--- src/rtl/sine_sweep_pkg.sv ---
// Shared types and default widths for the sine sweep controller.
// SWEEP_PINGPONG_EN adds the descending-pass states.
package sine_sweep_pkg;

    localparam int unsigned DEF_STEP_WIDTH  = 32;
    localparam int unsigned DEF_DWELL_WIDTH = 24;
    localparam int unsigned DEF_COUNT_WIDTH = 16;

    localparam logic SWEEP_DIR_UP   = 1'b0;
    localparam logic SWEEP_DIR_DOWN = 1'b1;

    typedef enum logic [2:0] {
        ST_IDLE     = 3'd0,
        ST_DWELL    = 3'd1,
        ST_ADVANCE  = 3'd2,
        ST_DONE     = 3'd3
`ifdef SWEEP_PINGPONG_EN
        ,
        ST_DWELL_DOWN   = 3'd4,
        ST_ADVANCE_DOWN = 3'd5
`endif
    } sweep_state_t;

endpackage

--- src/rtl/sweep_dwell_timer.sv ---
// Loadable down-counter that holds each sweep step; zero_c flags expiry.
module sweep_dwell_timer #(
    parameter int unsigned WIDTH = 24
) (
    input  logic             clock,
    input  logic             reset_n,
    input  logic             load,
    input  logic [WIDTH-1:0] load_value,
    input  logic             decrement,
    output logic             zero_c
);

    logic [WIDTH-1:0] count;

    always_ff @(posedge clock or negedge reset_n) begin
        if (!reset_n) begin
            count <= '0;
        end else if (load) begin
            count <= load_value;
        end else if (decrement && (count != '0)) begin
            count <= count - WIDTH'(1);
        end
    end

    assign zero_c = (count == '0);

endmodule

--- src/rtl/sine_sweep_controller.sv ---
// Stepped linear chirp sequencer feeding the sine generator's phase_step.
// SWEEP_PINGPONG_EN: with repeat_en, alternate up/down passes instead of reloading.
module sine_sweep_controller
    import sine_sweep_pkg::*;
#(
    parameter int unsigned STEP_WIDTH  = DEF_STEP_WIDTH,
    parameter int unsigned DWELL_WIDTH = DEF_DWELL_WIDTH,
    parameter int unsigned COUNT_WIDTH = DEF_COUNT_WIDTH
) (
    input  logic                   clock,
    input  logic                   reset_n,
    input  logic                   start,
    input  logic                   abort,
    input  logic                   repeat_en,
    input  logic [STEP_WIDTH-1:0]  start_step,
    input  logic [STEP_WIDTH-1:0]  stop_step,
    input  logic [STEP_WIDTH-1:0]  step_increment,
    input  logic [DWELL_WIDTH-1:0] dwell_cycles,
    output logic [STEP_WIDTH-1:0]  phase_step,
    output logic                   sweep_active,
    output logic                   sweep_done,
    output logic [COUNT_WIDTH-1:0] step_index
);

    sweep_state_t state_q, state_d;

    logic [STEP_WIDTH-1:0]  start_sh, stop_sh, inc_sh;
    logic [DWELL_WIDTH-1:0] dwell_sh;
    logic                   repeat_sh;

    logic [STEP_WIDTH-1:0]  phase_d;
    logic [COUNT_WIDTH-1:0] index_d;
    logic                   active_d, done_d, latch_cfg;

    logic                   timer_load, timer_dec, dwell_zero;
    logic [DWELL_WIDTH-1:0] timer_value;

    logic [STEP_WIDTH:0]    up_sum;
    logic [STEP_WIDTH-1:0]  up_next;
    logic [COUNT_WIDTH-1:0] index_up;

    sweep_dwell_timer #(.WIDTH(DWELL_WIDTH)) u_dwell_timer (
        .clock      (clock),
        .reset_n    (reset_n),
        .load       (timer_load),
        .load_value (timer_value),
        .decrement  (timer_dec),
        .zero_c     (dwell_zero)
    );

    // Next ascending step: the extra bit catches carry so a wrap clamps to stop.
    always_comb begin
        up_sum   = {1'b0, phase_step} + {1'b0, inc_sh};
        up_next  = (up_sum[STEP_WIDTH] || (up_sum[STEP_WIDTH-1:0] >= stop_sh))
                   ? stop_sh : up_sum[STEP_WIDTH-1:0];
        index_up = (step_index == '1) ? step_index : step_index + COUNT_WIDTH'(1);
    end

`ifdef SWEEP_PINGPONG_EN
    logic [STEP_WIDTH:0]    down_diff;
    logic [STEP_WIDTH-1:0]  down_next;
    logic [COUNT_WIDTH-1:0] index_down;
    logic                   direction_c;

    // Next descending step: borrow or undershoot clamps to start.
    always_comb begin
        down_diff   = {1'b0, phase_step} - {1'b0, inc_sh};
        down_next   = (down_diff[STEP_WIDTH] || (down_diff[STEP_WIDTH-1:0] <= start_sh))
                      ? start_sh : down_diff[STEP_WIDTH-1:0];
        index_down  = (step_index == '0) ? step_index : step_index - COUNT_WIDTH'(1);
        direction_c = ((state_q == ST_DWELL_DOWN) || (state_q == ST_ADVANCE_DOWN))
                      ? SWEEP_DIR_DOWN : SWEEP_DIR_UP;
    end
`endif

    always_comb begin
        state_d     = state_q;
        phase_d     = phase_step;
        index_d     = step_index;
        done_d      = 1'b0;
        latch_cfg   = 1'b0;
        timer_load  = 1'b0;
        timer_dec   = 1'b0;
        timer_value = dwell_sh;

        case (state_q)
            ST_IDLE: begin
                if (start) begin
                    latch_cfg   = 1'b1;
                    state_d     = ST_DWELL;
                    phase_d     = start_step;
                    index_d     = '0;
                    timer_load  = 1'b1;
                    timer_value = dwell_cycles;
                end
            end
            ST_DWELL: begin
                if (dwell_zero) state_d = ST_ADVANCE;
                else            timer_dec = 1'b1;
            end
            ST_ADVANCE: begin
                if (phase_step >= stop_sh) begin
                    if (repeat_sh) begin
                        timer_load = 1'b1;
`ifdef SWEEP_PINGPONG_EN
                        state_d = ST_DWELL_DOWN;
                        phase_d = down_next;
                        index_d = index_down;
`else
                        state_d = ST_DWELL;
                        phase_d = start_sh;
                        index_d = '0;
`endif
                    end else begin
                        state_d = ST_DONE;
                        done_d  = 1'b1;
                    end
                end else begin
                    state_d    = ST_DWELL;
                    phase_d    = up_next;
                    index_d    = index_up;
                    timer_load = 1'b1;
                end
            end
            ST_DONE: state_d = ST_IDLE;
`ifdef SWEEP_PINGPONG_EN
            ST_DWELL_DOWN: begin
                if (dwell_zero) state_d = ST_ADVANCE_DOWN;
                else            timer_dec = 1'b1;
            end
            ST_ADVANCE_DOWN: begin
                timer_load = 1'b1;
                if (phase_step <= start_sh) begin
                    state_d = ST_DWELL;
                    phase_d = up_next;
                    index_d = index_up;
                end else begin
                    state_d = ST_DWELL_DOWN;
                    phase_d = down_next;
                    index_d = index_down;
                end
            end
`endif
            default: state_d = ST_IDLE;
        endcase

        // Abort overrides everything, including a same-cycle start.
        if (abort) begin
            state_d     = ST_IDLE;
            phase_d     = '0;
            index_d     = '0;
            done_d      = 1'b0;
            latch_cfg   = 1'b0;
            timer_dec   = 1'b0;
            timer_load  = 1'b1;
            timer_value = '0;
        end

`ifdef SWEEP_PINGPONG_EN
        active_d = (state_d == ST_DWELL) || (state_d == ST_DWELL_DOWN);
`else
        active_d = (state_d == ST_DWELL);
`endif
    end

    always_ff @(posedge clock or negedge reset_n) begin
        if (!reset_n) begin
            state_q      <= ST_IDLE;
            phase_step   <= '0;
            step_index   <= '0;
            sweep_active <= 1'b0;
            sweep_done   <= 1'b0;
        end else begin
            state_q      <= state_d;
            phase_step   <= phase_d;
            step_index   <= index_d;
            sweep_active <= active_d;
            sweep_done   <= done_d;
        end
    end

    // Shadow configuration: only the accepted start updates it.
    always_ff @(posedge clock or negedge reset_n) begin
        if (!reset_n) begin
            start_sh  <= '0;
            stop_sh   <= '0;
            inc_sh    <= '0;
            dwell_sh  <= '0;
            repeat_sh <= 1'b0;
        end else if (latch_cfg) begin
            start_sh  <= start_step;
            stop_sh   <= stop_step;
            inc_sh    <= step_increment;
            dwell_sh  <= dwell_cycles;
            repeat_sh <= repeat_en;
        end
    end

endmodule

--- config.mk ---
export PLATFORM = ihp-sg13g2
export DESIGN_NAME = sine_sweep_controller
export DESIGN_NICKNAME = d
export VERILOG_FILES = /design/src/rtl/sine_sweep_pkg.sv /design/src/rtl/sweep_dwell_timer.sv /design/src/rtl/sine_sweep_controller.sv
export SDC_FILE = /design/constraint.sdc
export NUM_CORES = 1
export LEC_CHECK = 0
export BUFFER_PORTS_ARGS = -buffer_cell sg13g2_buf_2
export CAP_MARGIN = 10
export CORE_UTILIZATION = 38
export CTS_CLUSTER_DIAMETER = 100
export DETAILED_ROUTE_END_ITERATION = 10
export GPL_TIMING_DRIVEN = 0
export HOLD_SLACK_MARGIN = 0.08
export SLEW_MARGIN = 10
export SYNTH_ARGS = -nofsm -noshare
export SYNTH_HDL_FRONTEND = slang
export SYNTH_SLANG_ARGS = --single-unit
--- constraint.sdc ---
create_clock -name clock -period 9 [get_ports clock]
set_input_delay 1.8 -clock clock [delete_from_list [all_inputs] [get_ports clock]]
set_output_delay 1.8 -clock clock [all_outputs]
set_load 0.03 [all_outputs]
# Yosys cells after proc, flatten, opt, wreduce, memory -nomap -nowiden
# Cells that the tools add are included.
[op_classes]
bitwise = 0
shifts = 0
n_addsub = 3
magnitude_cmp = 2
eq_ne = 7
n_mux = 37
n_div = 0
reduce_logical = 9
mul = 0
[op_table]
columns = ["op", "n"]
rows = [
  ["$mux 32", 5],
  ["$mux 24", 5],
  ["$mux 16", 5],
  ["$ge 32x32->1", 2],
  ["$pmux 32 s2", 1],
  ["$add 32x32->33", 1],
  ["$pmux 16 s2", 1],
  ["$logic_not 24->1", 1],
  ["$reduce_bool 24->1", 1],
  ["$sub 24x1->24 const B", 1],
  ["$add 16x1->16 const B", 1],
  ["$eq 16x16->1 const B", 1],
  ["$mux 1", 13],
  ["$mux 3", 4],
  ["$pmux 3 s3", 1],
  ["$ne 4x4->1 const B", 2],
  ["$eq 3x1->1 const B", 2],
  ["$reduce_and 4->1", 1],
  ["$eq 3x2->1 const B", 1],
  ["$logic_not 3->1", 1],
  ["$ne 3x3->1 const B", 1],
  ["$reduce_and 3->1", 1],
  ["$reduce_bool 3->1", 1],
  ["$mux 2", 1],
  ["other kinds (4)", 4],
]
[totals]
out_inout_bits = 50
n_memories = 0
latch_bits = 0
ramBits = 0
elab_cells = 69
regBits = 198
input_bits = 125
romBits = 0

# Logic depth before layout (Yosys ltp)
# Gate-level depths: netlist of run 1.
[depth]
word_depth = 7
ltp_mapped = 26
mapped_depth_nobuf = 20

# Modules after synthesis
# A second synthesis of run 1 with hierarchy kept.
[unflattened]
hier_cells = 1658
hier_area_um2 = 25000.5
[by_module_without_submodules]
columns = ["mod", "seq_area_each_um2", "cells_per_inst", "area_per_inst_um2", "n_inst"]
rows = [
  ["sine_sweep_controller", 8475.1, 1490, 22362.5, 1],
  ["sweep_dwell_timer", 1175.7, 168, 2638.1, 1],
]

# Worst setup path before layout of run 1
# No wires, ideal clock.
[synth_timing]
kind = "register to register"
from = "register phase_step[0]"
to = "register phase_step[23]"
synth_period_minus_slack_ps = 3319
arrival_ps = 3200
slack_ps = 5681
setup_ps = 119
n_path_buf = 5
path_stages_with_launch = 26
required_ps = 8881
path_cell_list = "dfrbpq_1 > buf_8 > nand3_1 > a221oi_1 > o21ai_1 > o21ai_1 > a221oi_1 > buf_4 > a221oi_1 > a221oi_1 > or3_1 > a22oi_1 > o21ai_1 > buf_4 > o21ai_1 > nand3_1 > xor2_1 > a221oi_1 > a21o_2 > or3_1 > o21ai_1 > a221oi_1 > buf_4 > buf_16 > mux2_1 > a21o_1"
[synth_between]
elab_chain_cells = 7
word_cells_on_any_way = 10
cone_classes = "add/sub: 1; order compare: 2; eq/ne: 1; mux: 4; reduce/logical: 2"
[synth_lines]
columns = ["item", "line", "source"]
rows = [
  ["from (decl)", "sine_sweep_controller.sv:19", "output logic [STEP_WIDTH-1:0] phase_step,"],
  ["from (signal assigned)", "sine_sweep_controller.sv:175", "phase_step <= phase_d;"],
  ["$add 32x32->33", "sine_sweep_controller.sv:53", "up_sum = {1'b0, phase_step} + {1'b0, inc_sh};"],
  ["$ge 32x32->1", "sine_sweep_controller.sv:54", "up_next = (up_sum[STEP_WIDTH] || (up_sum[STEP_WIDTH-1:0] >= stop_sh))"],
  ["$logic_or 1x1->1", "sine_sweep_controller.sv:54", ""],
  ["$mux 32", "sine_sweep_controller.sv:55", "? stop_sh : up_sum[STEP_WIDTH-1:0];"],
  ["$mux 32", "sine_sweep_controller.sv:102", "if (phase_step >= stop_sh) begin"],
  ["$pmux 32 s2", "sine_sweep_controller.sv:86", "case (state_q)"],
  ["$mux 32", "sine_sweep_controller.sv:148", "if (abort) begin"],
]
# Several ways; a longest one is shown, not always the timed one.
# A chain may end at the register's enable or synchronous reset.

# Final worst setup path of run 1
[layout_timing]
from = "register inc_sh[0]"
to = "register phase_step[0]"
[layout_between]
elab_chain_cells = 7
[layout_lines]
columns = ["item", "line", "source"]
rows = [
  ["from (decl)", "sine_sweep_controller.sv:27", "logic [STEP_WIDTH-1:0] start_sh, stop_sh, inc_sh;"],
  ["from (signal assigned)", "sine_sweep_controller.sv:193", "inc_sh <= step_increment;"],
  ["$add 32x32->33 *", "sine_sweep_controller.sv:53", ""],
  ["$ge 32x32->1", "sine_sweep_controller.sv:54", ""],
  ["$logic_or 1x1->1", "sine_sweep_controller.sv:54", ""],
  ["$mux 32 *", "sine_sweep_controller.sv:55", ""],
  ["$mux 32 *", "sine_sweep_controller.sv:102", ""],
  ["$pmux 32 s2 *", "sine_sweep_controller.sv:86", ""],
  ["$mux 32 *", "sine_sweep_controller.sv:148", ""],
]
# Mark *: on every way between the ends. The rest lies on a longest branch, timed or not.

==> summary.md, run 1 <==
The checks that failed: max-fanout violations. After layout, the worst setup slack is 4.31 ns. The synthesized netlist devotes 5.79% of its cell area to XOR and XNOR gates. The max-cap check violation count is 0. Once the clock tree was built, the setup fixing pass inserted 0 buffers. Setup repair after global routing left no endpoint under its margin. The longest clock path from root to sink contains 3 buffers.

Overall die height: 280 µm. TritonCTS built the clock tree. The tools report the number of gates given a new drive strength after cts as 0. Dividing the detail-routed wire length by the instance count gives 34.6 µm. The average cell area after synthesis came out at 15.6 µm². By area the synthesized netlist is led by sg13g2_dfrbpq_1, sg13g2_mux2_1, sg13g2_o21ai_1. Detailed placement ended at an HPWL of 49700 µm.

After detailed routing, the number of remaining DRC violations is 0. Final critical-path share of the clock period: 52.1%. The element type at the critical path start is a flip-flop. In this run the core area contains 64 standard-cell rows. The area of the die was 78400 µm²; the post-synthesis share of cell area spent on and, or, nand and nor gates was 16.1%. In the synthesized netlist the dominant register cell turns out to be sg13g2_dfrbpq_1.

Before CTS, the worst setup slack after placement is 4.44 ns. Setup violations remaining at the end of the flow were counted as 0. Once detail routing completed, the nets flagged for antenna violations numbered 0. Once the floorplan was initialized, standard cells occupied 38.6% of the core.

The final routed wirelength across all metal layers was 62000 µm. The max-slew violation count is 0. The initial DRC count was 719.

By area, the combinational part of the netlist is dominated by compound AO/OA/AOI/OAI gates. The ratio of cells with drive above 1 in the final layout was 14.3%; the synthesized netlist net count was 1587. The largest fanout on the critical path was 8; the number of buffers added on ports was 174. Across the placement rows, the number of tap cells is 0. Clock latency on the worst-skew pair, taken at its later pin, is 0.38 ns.

The number of nets in the final layout was 1913; the compound-cell area share of the yosys netlist was 19.2%. The tools report the number of clock sinks as 197. For the number of different library cells in the post-synthesis netlist, the log shows 36. TritonCTS created 49 clock buffers. The overall overflow remaining after global route came out at 0.

The die extent in x is 280 µm, and the length of the first detailed-routing pass in iterations is 5. The master cell of the clock root buffer is sg13g2_buf_8. Sequential cells were found to cover 42.3% of the synthesized design area.

The aggregate global-route resource usage was 10.2%; the time the final worst path needs with I/O delays and setup was 4.69 ns. The repair_antennas step left the layout with diodes totalling 0. Area of the core: 59100 µm². The post-synthesis instance area was 22800 µm². The run finished, with violations left. The growth of design area from synthesis to finish is 16.9%, and the area fraction of the dominant cell type after synthesis is 42.3%. The synthesized netlist cell count is 1462, and the clock tree skew after final layout is 0.00973 ns.

At the pin with the least slew margin, the transition time is 0.439 ns. For this design the static power due to leakage is 2170 nW. The logs give 4.91 ns for the arrival time reported for the critical path endpoint and 0.517 for the weighted congestion at the end of routability-driven global placement. Of the post-synthesis cell area, the part taken by muxes is 9.95%. Number of global-route vias before repair: 12215.

The final hold violation count is 0. In this run the number of H-tree levels came out at 5. Clock-pin slew was measured on the worst setup and hold paths at 0.03 ns. The class of the tightest hold or removal check is flip-flop to flip-flop. Entering global routing, the biggest net connects 17 pins. For the required time of the critical path, the log shows 9.22 ns. The worst pin sits at a relative slew slack of 82.5%. The number of synthesis warnings was 1.

Summed over all failing endpoints, the final setup total negative slack is 0 ns. Post-detailed-route via-to-cell ratio: 6.72. The logs give 1 for the number of max-fanout violations in the final report and 12044 for the routed via count. Derived from the worst setup path, the maximum achievable clock frequency is 213 MHz. The global-route wire length before repair came out at 90600 µm. The run gives 175 as the number of top-level pins.

The count of hold buffers inserted by post-cts repair was 0. After synthesis the netlist holds a flip-flop and latch count of 197. The setup path with the least slack is of type flip-flop to flip-flop.

For the number of antenna violations at the first check in global routing, the log shows 0. The tools report the peak supply drop as 2020 µV. Areal power density over the cells: 115 nW/µm².

Of all cell types, the one taking the most synthesized area is sg13g2_dfrbpq_1. The critical path endpoint category is a flip-flop.
[synthesized netlist by cell type, types with 11 or more instances]
| master | instances |
|---|---|
| sg13g2_dfrbpq_1 | 197 |
| sg13g2_o21ai_1 | 197 |
| sg13g2_mux2_1 | 125 |
| sg13g2_nand2_1 | 121 |
| sg13g2_nor2_1 | 107 |
| sg13g2_buf_1 | 95 |
| sg13g2_a21oi_1 | 75 |
| sg13g2_inv_1 | 73 |
| sg13g2_a221oi_1 | 60 |
| sg13g2_xnor2_1 | 55 |
| sg13g2_a22oi_1 | 54 |
| sg13g2_nor3_1 | 38 |
| sg13g2_xor2_1 | 36 |
| sg13g2_a21o_1 | 33 |
| sg13g2_and2_1 | 32 |
| sg13g2_nand3_1 | 29 |
| sg13g2_nor2b_1 | 21 |
| sg13g2_or2_1 | 18 |
| sg13g2_nor4_1 | 13 |
| sg13g2_or3_1 | 12 |
| sg13g2_buf_2 | 11 |
| sg13g2_buf_4 | 11 |
| sg13g2_nand2b_1 | 11 |
[worst max-delay path: stages, from the launching register on]
cell and delay (ns):
sg13g2_dfrbpq_1 0.20, sg13g2_buf_8 0.08, sg13g2_buf_1 0.15, sg13g2_nand3_1 0.15
sg13g2_a221oi_1 0.25, sg13g2_o21ai_1 0.18, sg13g2_o21ai_1 0.29, sg13g2_a221oi_1 0.18
sg13g2_buf_4 0.15, sg13g2_a221oi_1 0.22, sg13g2_a221oi_1 0.12, sg13g2_or3_1 0.22
sg13g2_a22oi_1 0.09, sg13g2_o21ai_1 0.09, sg13g2_buf_4 0.10, sg13g2_o21ai_1 0.05
sg13g2_nand3_1 0.20, sg13g2_xor2_1 0.21, sg13g2_a221oi_1 0.20, sg13g2_a21o_2 0.12
sg13g2_or3_1 0.10, sg13g2_o21ai_1 0.07, sg13g2_a221oi_1 0.17, sg13g2_buf_4 0.19
sg13g2_buf_8 0.09, sg13g2_buf_1 0.27, sg13g2_mux2_1 0.23, sg13g2_o21ai_1 0.15
[per-layer routing]
metal   track usage [%]  wire (µm)  up-vias
Metal4            0.445       2620        0
Metal1                -          -     5962
Metal5                0          0        -
Metal3             17.0      28500      334
Metal2             24.2      30900     5748
[cell type report]
class / count / area (µm²)
Fill cell: 3596 / 32500
Multi-Input combinational cell: 1069 / 11600
Sequential cell: 197 / 9650
Timing Repair Buffer: 275 / 2310
Clock buffer: 49 / 1500
Buffer: 123 / 1110
Inverter: 73 / 397
Clock inverter: 5 / 27.2
[path summary, 6_finish.rpt]
| kind | startpoint | end | slack, ns | cells after the start |
|---|---|---|---|---|
| worst min register to register | step_index[13]$_DFFE_PN0P_ | step_index[13]$_DFFE_PN0P_ | 0.31 | 1 |
| worst max register to register | inc_sh[0]$_DFFE_PN0P_ | phase_step[0]$_DFFE_PN0P_ | 4.31 | 27 |
| worst min-delay path | step_index[13]$_DFFE_PN0P_ | step_index[13]$_DFFE_PN0P_ | 0.31 | 1 |
| worst max-delay path | inc_sh[0]$_DFFE_PN0P_ | phase_step[0]$_DFFE_PN0P_ | 4.31 | 27 |
| min in group asynchronous | reset_n | inc_sh[30]$_DFFE_PN0P_ | 2.02 | 3 |
| max in group asynchronous | reset_n | start_sh[12]$_DFFE_PN0P_ | 6.13 | 6 |
[cells by family after synthesis]
family | Yosys count
buffers and inverters | 196
and+or+nand+nor | 432
DFF | 197
AOI/OAI and AO/OA | 421
xor gates and xnor gates | 91
muxes | 125
[placed cells by master, fill, tap and decap left out, types with 54 or more instances in the layout]
cell type	n
sg13g2_a21oi_1	75
sg13g2_a221oi_1	60
sg13g2_a22oi_1	54
sg13g2_buf_1	196
sg13g2_buf_2	185
sg13g2_dfrbpq_1	197
sg13g2_inv_1	78
sg13g2_mux2_1	125
sg13g2_nand2_1	121
sg13g2_nor2_1	107
sg13g2_o21ai_1	197
sg13g2_xnor2_1	55
[registers in the layout, indices dropped and copies added (netlist names)]
register             cells
inc_sh                  32
phase_step              32
start_sh                32
stop_sh                 32
dwell_sh                24
u_dwell_timer.count     24
step_index              16
state_q                  2
repeat_sh                1
sweep_active             1
sweep_done               1
[power breakdown]
| group | internal [mW] | switching (mW) | total, mW |
|---|---|---|---|
| clock network | 0.530 | 0.287 | 0.819 |
| registers | 1.34 | 0.0562 | 1.40 |
| logic | 0.381 | 0.464 | 0.845 |
| total | 2.25 | 0.807 | 3.06 |
[through the flow]
step	hold WS (ns)	cells	utilization, %	cell area, µm²	total power, mW
3_5_place_dp	0.301	1737	42.5	25100	2.23
3_3_place_gp	0.298	1636	41.2	24400	2.20
2_1_floorplan	0.251	1462	-	22800	2.00
4_1_cts	0.315	1791	45.1	26600	3.05
5_1_grt	0.324	1791	45.1	26600	3.18
6_report	0.313	1791	45.1	26600	3.06
Note: power is estimated with default switching activity, not from simulation.
==> run 2: changes to the inputs <==
- clock period: 9 -> 4.9 ns (I/O delays scaled with it)
==> run 2 against run 1 <==
  * The run still ends with max-fanout violations unresolved
  * Power is 84% higher
  * Clock power increased by 83%
  * Worst hold slack improved by 0.0023 ns
  * Clock skew grew 0.0010 ns
  * Critical endpoint unchanged
  * Global-route usage unchanged
  * Critical path type unchanged
  * Critical path depth grew 1
==> summary.md, run 2 (synthesized netlist as in run 1, its figures left out) <==
The area of the die was 78400 µm² (unchanged); the areal power density over the cells was 211 nW/µm² (+84%). The design area is 26700 µm² (about the same). The total inserted antenna cells was 0 (unchanged). The run finished, with violations left. The length of the first detailed-routing pass in iterations is 5 (unchanged), and the fill cell total of the finished layout is 3595 (-0.028%). The number of well taps is 0 (unchanged), and the number of buffers created by CTS is 49 (unchanged). The most heavily used metal layer in global routing is Metal2. The starting utilization of the core area is 38.6% (unchanged), and the normalized max-slew margin is 82.8% (+0.27 points). The routed via count is 12043 (-0.0083%), and the clock tree skew after final layout is 0.0108 ns (+0.00103 ns). The post-CTS setup buffer count was 0 (unchanged); the overall overflow remaining after global route was 0 (unchanged). The global-route wire length before repair came out at 90600 µm (unchanged). The total number of H-tree levels is 5 (unchanged). The number of gates given a new drive strength after cts is 0 (unchanged). The run gives 45.1% (about the same) as the utilization of the core after routing. Routed length on Metal4: 2490 µm (-4.8%).

The peak supply drop is 3680 µV (+82%). The aggregate global-route resource usage came out at 10.2% (unchanged). The peak per-stage delay on the critical path is 0.27 ns (-0.02 ns). CTS placed an instance of sg13g2_buf_8 at the clock tree root. The tools report the count of non-filler cells in the finished layout as 1793 (+0.11%). For the placed wire-length estimate after detailed placement, the log shows 49700 µm (unchanged). The number of max-fanout violations in the final report was 1 (unchanged). The worst slack on hold paths was 0.315 ns (+0.00230 ns); the time the final worst path needs with I/O delays and setup was 4.53 ns (-0.159 ns). The run gives 0 ns (unchanged) as the final sum of negative setup slack. The count of buffering cells on the critical path with inverters included works out to 8 (+1).

The clock insertion delay at the later pin of the skew report is 0.38 ns (about the same), and the arrival time reported for the critical path endpoint is 4.75 ns (-0.16 ns). The worst setup timing slack at the placement stage came out at 0.344 ns (-4.10 ns). The largest net degree at the start of global routing came out at 17 (unchanged). The worst-margin pin slew is 0.432 ns (-0.00686 ns). The final hold violation count came out at 0 (unchanged). Type of the worst setup path: flip-flop to flip-flop. The buffer depth of the longest clock path was 3 (unchanged).

The initial DRC count is 689 (-4.2%). The clock edge transition at the registers on the reported setup and hold paths came out at 0.03 ns (about the same). For the number of nets in the final layout, the log shows 1915 (+0.10%). The residual DRC count came out at 0 (unchanged).

The timing-limited maximum frequency is 221 MHz (+3.5%). The run gives 62000 µm (about the same) as the final routed wirelength across all metal layers. The tools report the remaining antenna violation count after routing as 0 (unchanged).

The tools report the Metal4 usage as 0.445% (unchanged). The count of hold buffers inserted by post-cts repair was 0 (unchanged); the Metal2 capacity usage during global routing was 24.2% (unchanged). The number of global-route vias before repair came out at 12215 (unchanged).

The post-detailed-route via-to-cell ratio was 6.72 (-0.12%); the growth of design area from synthesis to finish was 16.9% (about the same). Setup repair after global routing left no endpoint under its margin. The required time of the critical path came out at 5.12 ns (-4.10 ns). The area of the core is 59100 µm² (unchanged), and the worst path setup slack after routing is 0.367 ns (-3.94 ns).

TritonCTS built the clock tree. The die extent in x is 280 µm (unchanged), and the max-slew violation count is 0 (unchanged). The run gives 64 (unchanged) as the number of core rows. The library cells used most frequently in the layout, excluding fill and tap cells, are sg13g2_buf_1, sg13g2_o21ai_1, sg13g2_dfrbpq_1.

Weighted congestion at the end of routability-driven global placement: 0.517 (unchanged). The checks that failed: max-fanout violations. The number of buffers added on ports was 174 (unchanged).

The largest fanout on the critical path is 8 (unchanged). The slowest stage of the critical path is the sg13g2_buf_1 cell. The final critical-path share of the clock period came out at 92.5% (+40 points).

The tools report the placement-stage cell area as 25100 µm² (unchanged). The cell family contributing the most delay on the critical path is compound AO/OA/AOI/OAI gates. Class of the tightest hold or removal check: flip-flop to flip-flop. The number of antenna violations at the first check in global routing was 0 (unchanged).

The run gives 0 (unchanged) as the final setup violation count. The count of placed standard cells including taps is 1737 (unchanged), and the ratio of cells with drive above 1 in the final layout is 14.4% (+0.040 points). The average routed wire per standard cell came out at 34.6 µm (about the same). Max-cap check violation count: 0 (unchanged). The leakage power of the design was 2170 nW (about the same); the overall die height was 280 µm (unchanged). The run gives 17.0% (unchanged) as the Metal3 layer usage reported by global route.

The element type at the critical path start is a flip-flop. The tools report the Metal3 routed wirelength as 28500 µm (about the same). Number of top-level pins: 175 (unchanged). The number of clock sinks came out at 197 (unchanged). The critical path endpoint category was a flip-flop.

The total power came out at 5.62 mW (+84%). The detailed-routing wirelength on Metal2 is 31000 µm (+0.58%).
## run 2: changes by cell type in the layout (fill, tap and decap cells not counted), sizes merged
cell,change
buf,+2
## run 2: final cells by class
class | count | area (µm²) | share of cell area [%]
buffer | 123 | 1110 | 4.17
timing repair buffer | 277 | 2330 | 8.73
sequential | 197 | 9650 | 36.2
clock inverter | 5 | 27.2 | 0.102
multi-input combinational | 1069 | 11600 | 43.7
inverter | 73 | 397 | 1.49
clock buffer | 49 | 1500 | 5.64
## run 2: power by group
group / internal [mW] / switching, mW / total, mW
clock: 0.973 / 0.528 / 1.50
sequential: 2.46 / 0.104 / 2.56
combinational: 0.701 / 0.853 / 1.55
total: 4.13 / 1.48 / 5.62
## run 2: final timing paths
| check | start | endpoint | slack, ns | cells after the start |
|---|---|---|---|---|
| worst max-delay path | inc_sh[0]$_DFFE_PN0P_ | phase_step[0]$_DFFE_PN0P_ | 0.37 | 28 |
| max in group asynchronous | reset_n | start_sh[12]$_DFFE_PN0P_ | 2.83 | 6 |
| worst min-delay path | step_index[13]$_DFFE_PN0P_ | step_index[13]$_DFFE_PN0P_ | 0.32 | 1 |
| min in group asynchronous | reset_n | inc_sh[30]$_DFFE_PN0P_ | 1.20 | 3 |
| worst min register to register | step_index[13]$_DFFE_PN0P_ | step_index[13]$_DFFE_PN0P_ | 0.32 | 1 |
| worst max register to register | inc_sh[0]$_DFFE_PN0P_ | phase_step[0]$_DFFE_PN0P_ | 0.37 | 28 |
## run 2: routing by layer
layer	share of wire, %	vias to the layer above
Metal5	0	-
Metal4	4.0	0
Metal3	46	318
Metal2	50	5753
Metal1	-	5972
==> run 3: changes to the inputs <==
- CORE_UTILIZATION: 38 -> 46
- PLACE_DENSITY: unset -> 0.66
==> run 3 against run 2 <==
  * The flow still finishes with violations (max-fanout violations)
  * Via count shrank 0.67%
  * Power shrank 0.29%
  * Routed wire length shrank 4.7%
  * Final cell count shrank 0.11%
  * Cell area is essentially flat
  * First-iteration DRC count grew 22%
  * Sequential cell count is the same
  * Worst hold slack lost 0.0072 ns
==> summary.md, run 3 (synthesized netlist as in run 1, its figures left out) <==
The flow ran to the end, but the final reports show violations. The checks that failed: max-fanout violations. Growth of design area from synthesis to finish: 16.9% (about the same).

The residual DRC count was 0 (unchanged); the weighted congestion at the end of routability-driven global placement was 0.514 (-0.50%). The worst-margin pin slew is 0.433 ns (+0.00111 ns). The die extent in x was 258 µm (-8.0%).

The utilization of the core after routing is 54.7% (+9.6 points), and the post-detailed-route via-to-cell ratio is 6.68 (-0.56%). The final routed wirelength across all metal layers came out at 59100 µm (-4.7%). The tools report the beginning of the worst hold path as step_index[3]$_DFFE_PN0P_.

The run gives 11.5% (+1.3 points) as the aggregate global-route resource usage. STA classifies the critical path endpoint as a flip-flop. The worst-case hold path end point is step_index[3]$_DFFE_PN0P_. Leaving out fill and tap cells, the most frequent cells in the layout are sg13g2_o21ai_1, sg13g2_dfrbpq_1, sg13g2_buf_1. The peak per-stage delay on the critical path was 0.26 ns (about the same). The number of clock sinks is 197 (unchanged), and the timing-limited maximum frequency is 223 MHz (+0.95%). For the number of max-fanout violations in the final report, the log shows 1 (unchanged). Clock edge transition at the registers on the reported setup and hold paths: 0.03 ns (about the same).

The largest fanout on the critical path was 8 (unchanged); the peak supply drop was 3370 µV (-8.4%). The cell count of the worst reg-to-reg path is 28 (unchanged). The average routed wire per standard cell was 33.0 µm (-4.5%); the number of top-level pins was 175 (unchanged).

For the required time of the critical path, the log shows 5.13 ns (about the same). For the area of the die, the log shows 66400 µm² (-15%). The number of nets in the final layout is 1913 (-0.10%), and the number of global-route vias before repair is 12025 (-1.6%). The final setup violation count came out at 0 (unchanged).

The final critical-path share of the clock period came out at 91.6% (-0.87 points). The count of non-filler cells in the finished layout is 1791 (-0.11%). The final hold violation count is 0 (unchanged). The ratio of cells with drive above 1 in the final layout is 14.5% (+0.13 points).

The worst hold path depth is 2 (+1). The tools report the total number of H-tree levels as 5 (unchanged). The length of the first detailed-routing pass in iterations was 4 (-1). Setup repair after global routing left no endpoint under its margin. The placement-stage cell area is 25100 µm² (about the same), and the buffer depth of the longest clock path is 3 (unchanged).

The clock tree skew after final layout was 0.0172 ns (+0.00647 ns); the overall overflow remaining after global route was 0 (unchanged). Areal power density over the cells: 210 nW/µm² (-0.25%). The number of well taps is 0 (unchanged), and the global-route wire length before repair is 87200 µm (-3.7%). For the count of placed standard cells including taps, the log shows 1735 (-0.12%). The overall die height works out to 258 µm (-8.0%). The logs give 82.7% (about the same) for the normalized max-slew margin and 0 (unchanged) for the remaining antenna violation count after routing. For the max-slew violation count, the log shows 0 (unchanged). The final sum of negative setup slack was 0 ns (unchanged). The starting utilization of the core area was 46.8% (+8.2 points). The time the final worst path needs with I/O delays and setup was 4.49 ns (-0.0426 ns). The element type at the critical path start is a flip-flop. The count of hold buffers inserted by post-cts repair was 0 (unchanged).

For the leakage power of the design, the log shows 1530 nW (-30%). Number of core rows: 58 (-9.4%). The number of buffers added on ports is 174 (unchanged). Largest net degree at the start of global routing: 17 (unchanged). The setup slack on the worst flop-to-flop path came out at 0.41 ns (+0.04 ns). The endpoint identified for the worst register-to-register timing path is phase_step[10]$_DFFE_PN0P_. The type of the worst setup path is flip-flop to flip-flop. The origin of the critical flop-to-flop path was phase_step[0]$_DFFE_PN0P_. The placed wire-length estimate after detailed placement was 47200 µm (-5.1%). The tools report the design area as 26600 µm² (about the same).

The area of the core came out at 48700 µm² (-18%). The logs give 0 (unchanged) for the total inserted antenna cells and 842 (+22%) for the initial DRC count. The cell at the slowest stage of the critical path was sg13g2_a221oi_1.

The routed via count is 11962 (-0.67%). The clock insertion delay at the later pin of the skew report was 0.39 ns (about the same). The run gives 49 (unchanged) as the number of buffers created by CTS. TritonCTS built the clock tree. In this run the worst hold path is classified as flip-flop to flip-flop. The logs give 0 (unchanged) for the max-cap check violation count and 0 (unchanged) for the number of antenna violations at the first check in global routing. The arrival time reported for the critical path endpoint is 4.72 ns (-0.03 ns). The master cell of the clock root buffer is sg13g2_buf_8.
run 3: cell count changes in the layout (fill, tap and decap cells not counted), sizes merged:
cell  delta
buf      -2
run 3: layer usage:
layer,wire [µm],track usage [%],vias to the layer above
Metal3,27200,19.1,366
Metal1,-,-,5969
Metal5,0,0,-
Metal4,2660,0.215,0
Metal2,29300,27.6,5627
run 3: worst max path at each step:
stage / to / slack, ns / start / cells past startpoint
finish: phase_step[10]$_DFFE_PN0P_ / 0.41 / phase_step[0]$_DFFE_PN0P_ / 28
global route: phase_step[11]$_DFFE_PN0P_ / 0.06 / inc_sh[0]$_DFFE_PN0P_ / 28
CTS: phase_step[19]$_DFFE_PN0P_ / 0.28 / inc_sh[0]$_DFFE_PN0P_ / 27
detailed placement: phase_step[0]$_DFFE_PN0P_ / 0.33 / inc_sh[0]$_DFFE_PN0P_ / 27
global placement: phase_step[10]$_DFFE_PN0P_ / 0.84 / phase_step[2]$_DFFE_PN0P_ / 25
floorplan: phase_step[23]$_DFFE_PN0P_ / 1.58 / phase_step[0]$_DFFE_PN0P_ / 25
run 3: cell type report:
class                      count  area, µm²
buffer                       123       1110
clock buffer                  49       1500
clock inverter                 5       27.2
fill                        2775      22100
inverter                      73        397
multi-input combinational   1069      11600
sequential                   197       9650
timing repair buffer         275       2320
run 3: critical path: cells and delay by family (launching register included):
kind / cells / cell delay (ns)
AOI/OAI and AO/OA: 14 / 1.96
buffers and inverters: 8 / 1.09
and+or+nand+nor: 4 / 0.68
muxes: 1 / 0.22
xor gates and xnor gates: 1 / 0.21
DFF: 1 / 0.20
run 3: stage by stage:
step	hold slack (ns)	total power, mW	worst slack, ns
finish	0.308	5.60	0.409
CTS	0.307	5.59	0.283
global placement	0.297	4.04	0.845
global route	0.323	5.84	0.0575
detailed placement	0.297	4.09	0.335
floorplan	0.251	3.68	1.58
run 3: what timing repair did:
action	in CTS	in global routing
setup buffers	0	2
endpoints found under the setup margin	0	15
gates resized for setup	0	2
run 3: power by group:
group          internal, mW  switching, mW  total, mW
clock network         0.973          0.521       1.50
registers              2.46          0.102       2.56
logic                 0.702          0.845       1.55
total                  4.14           1.47       5.60
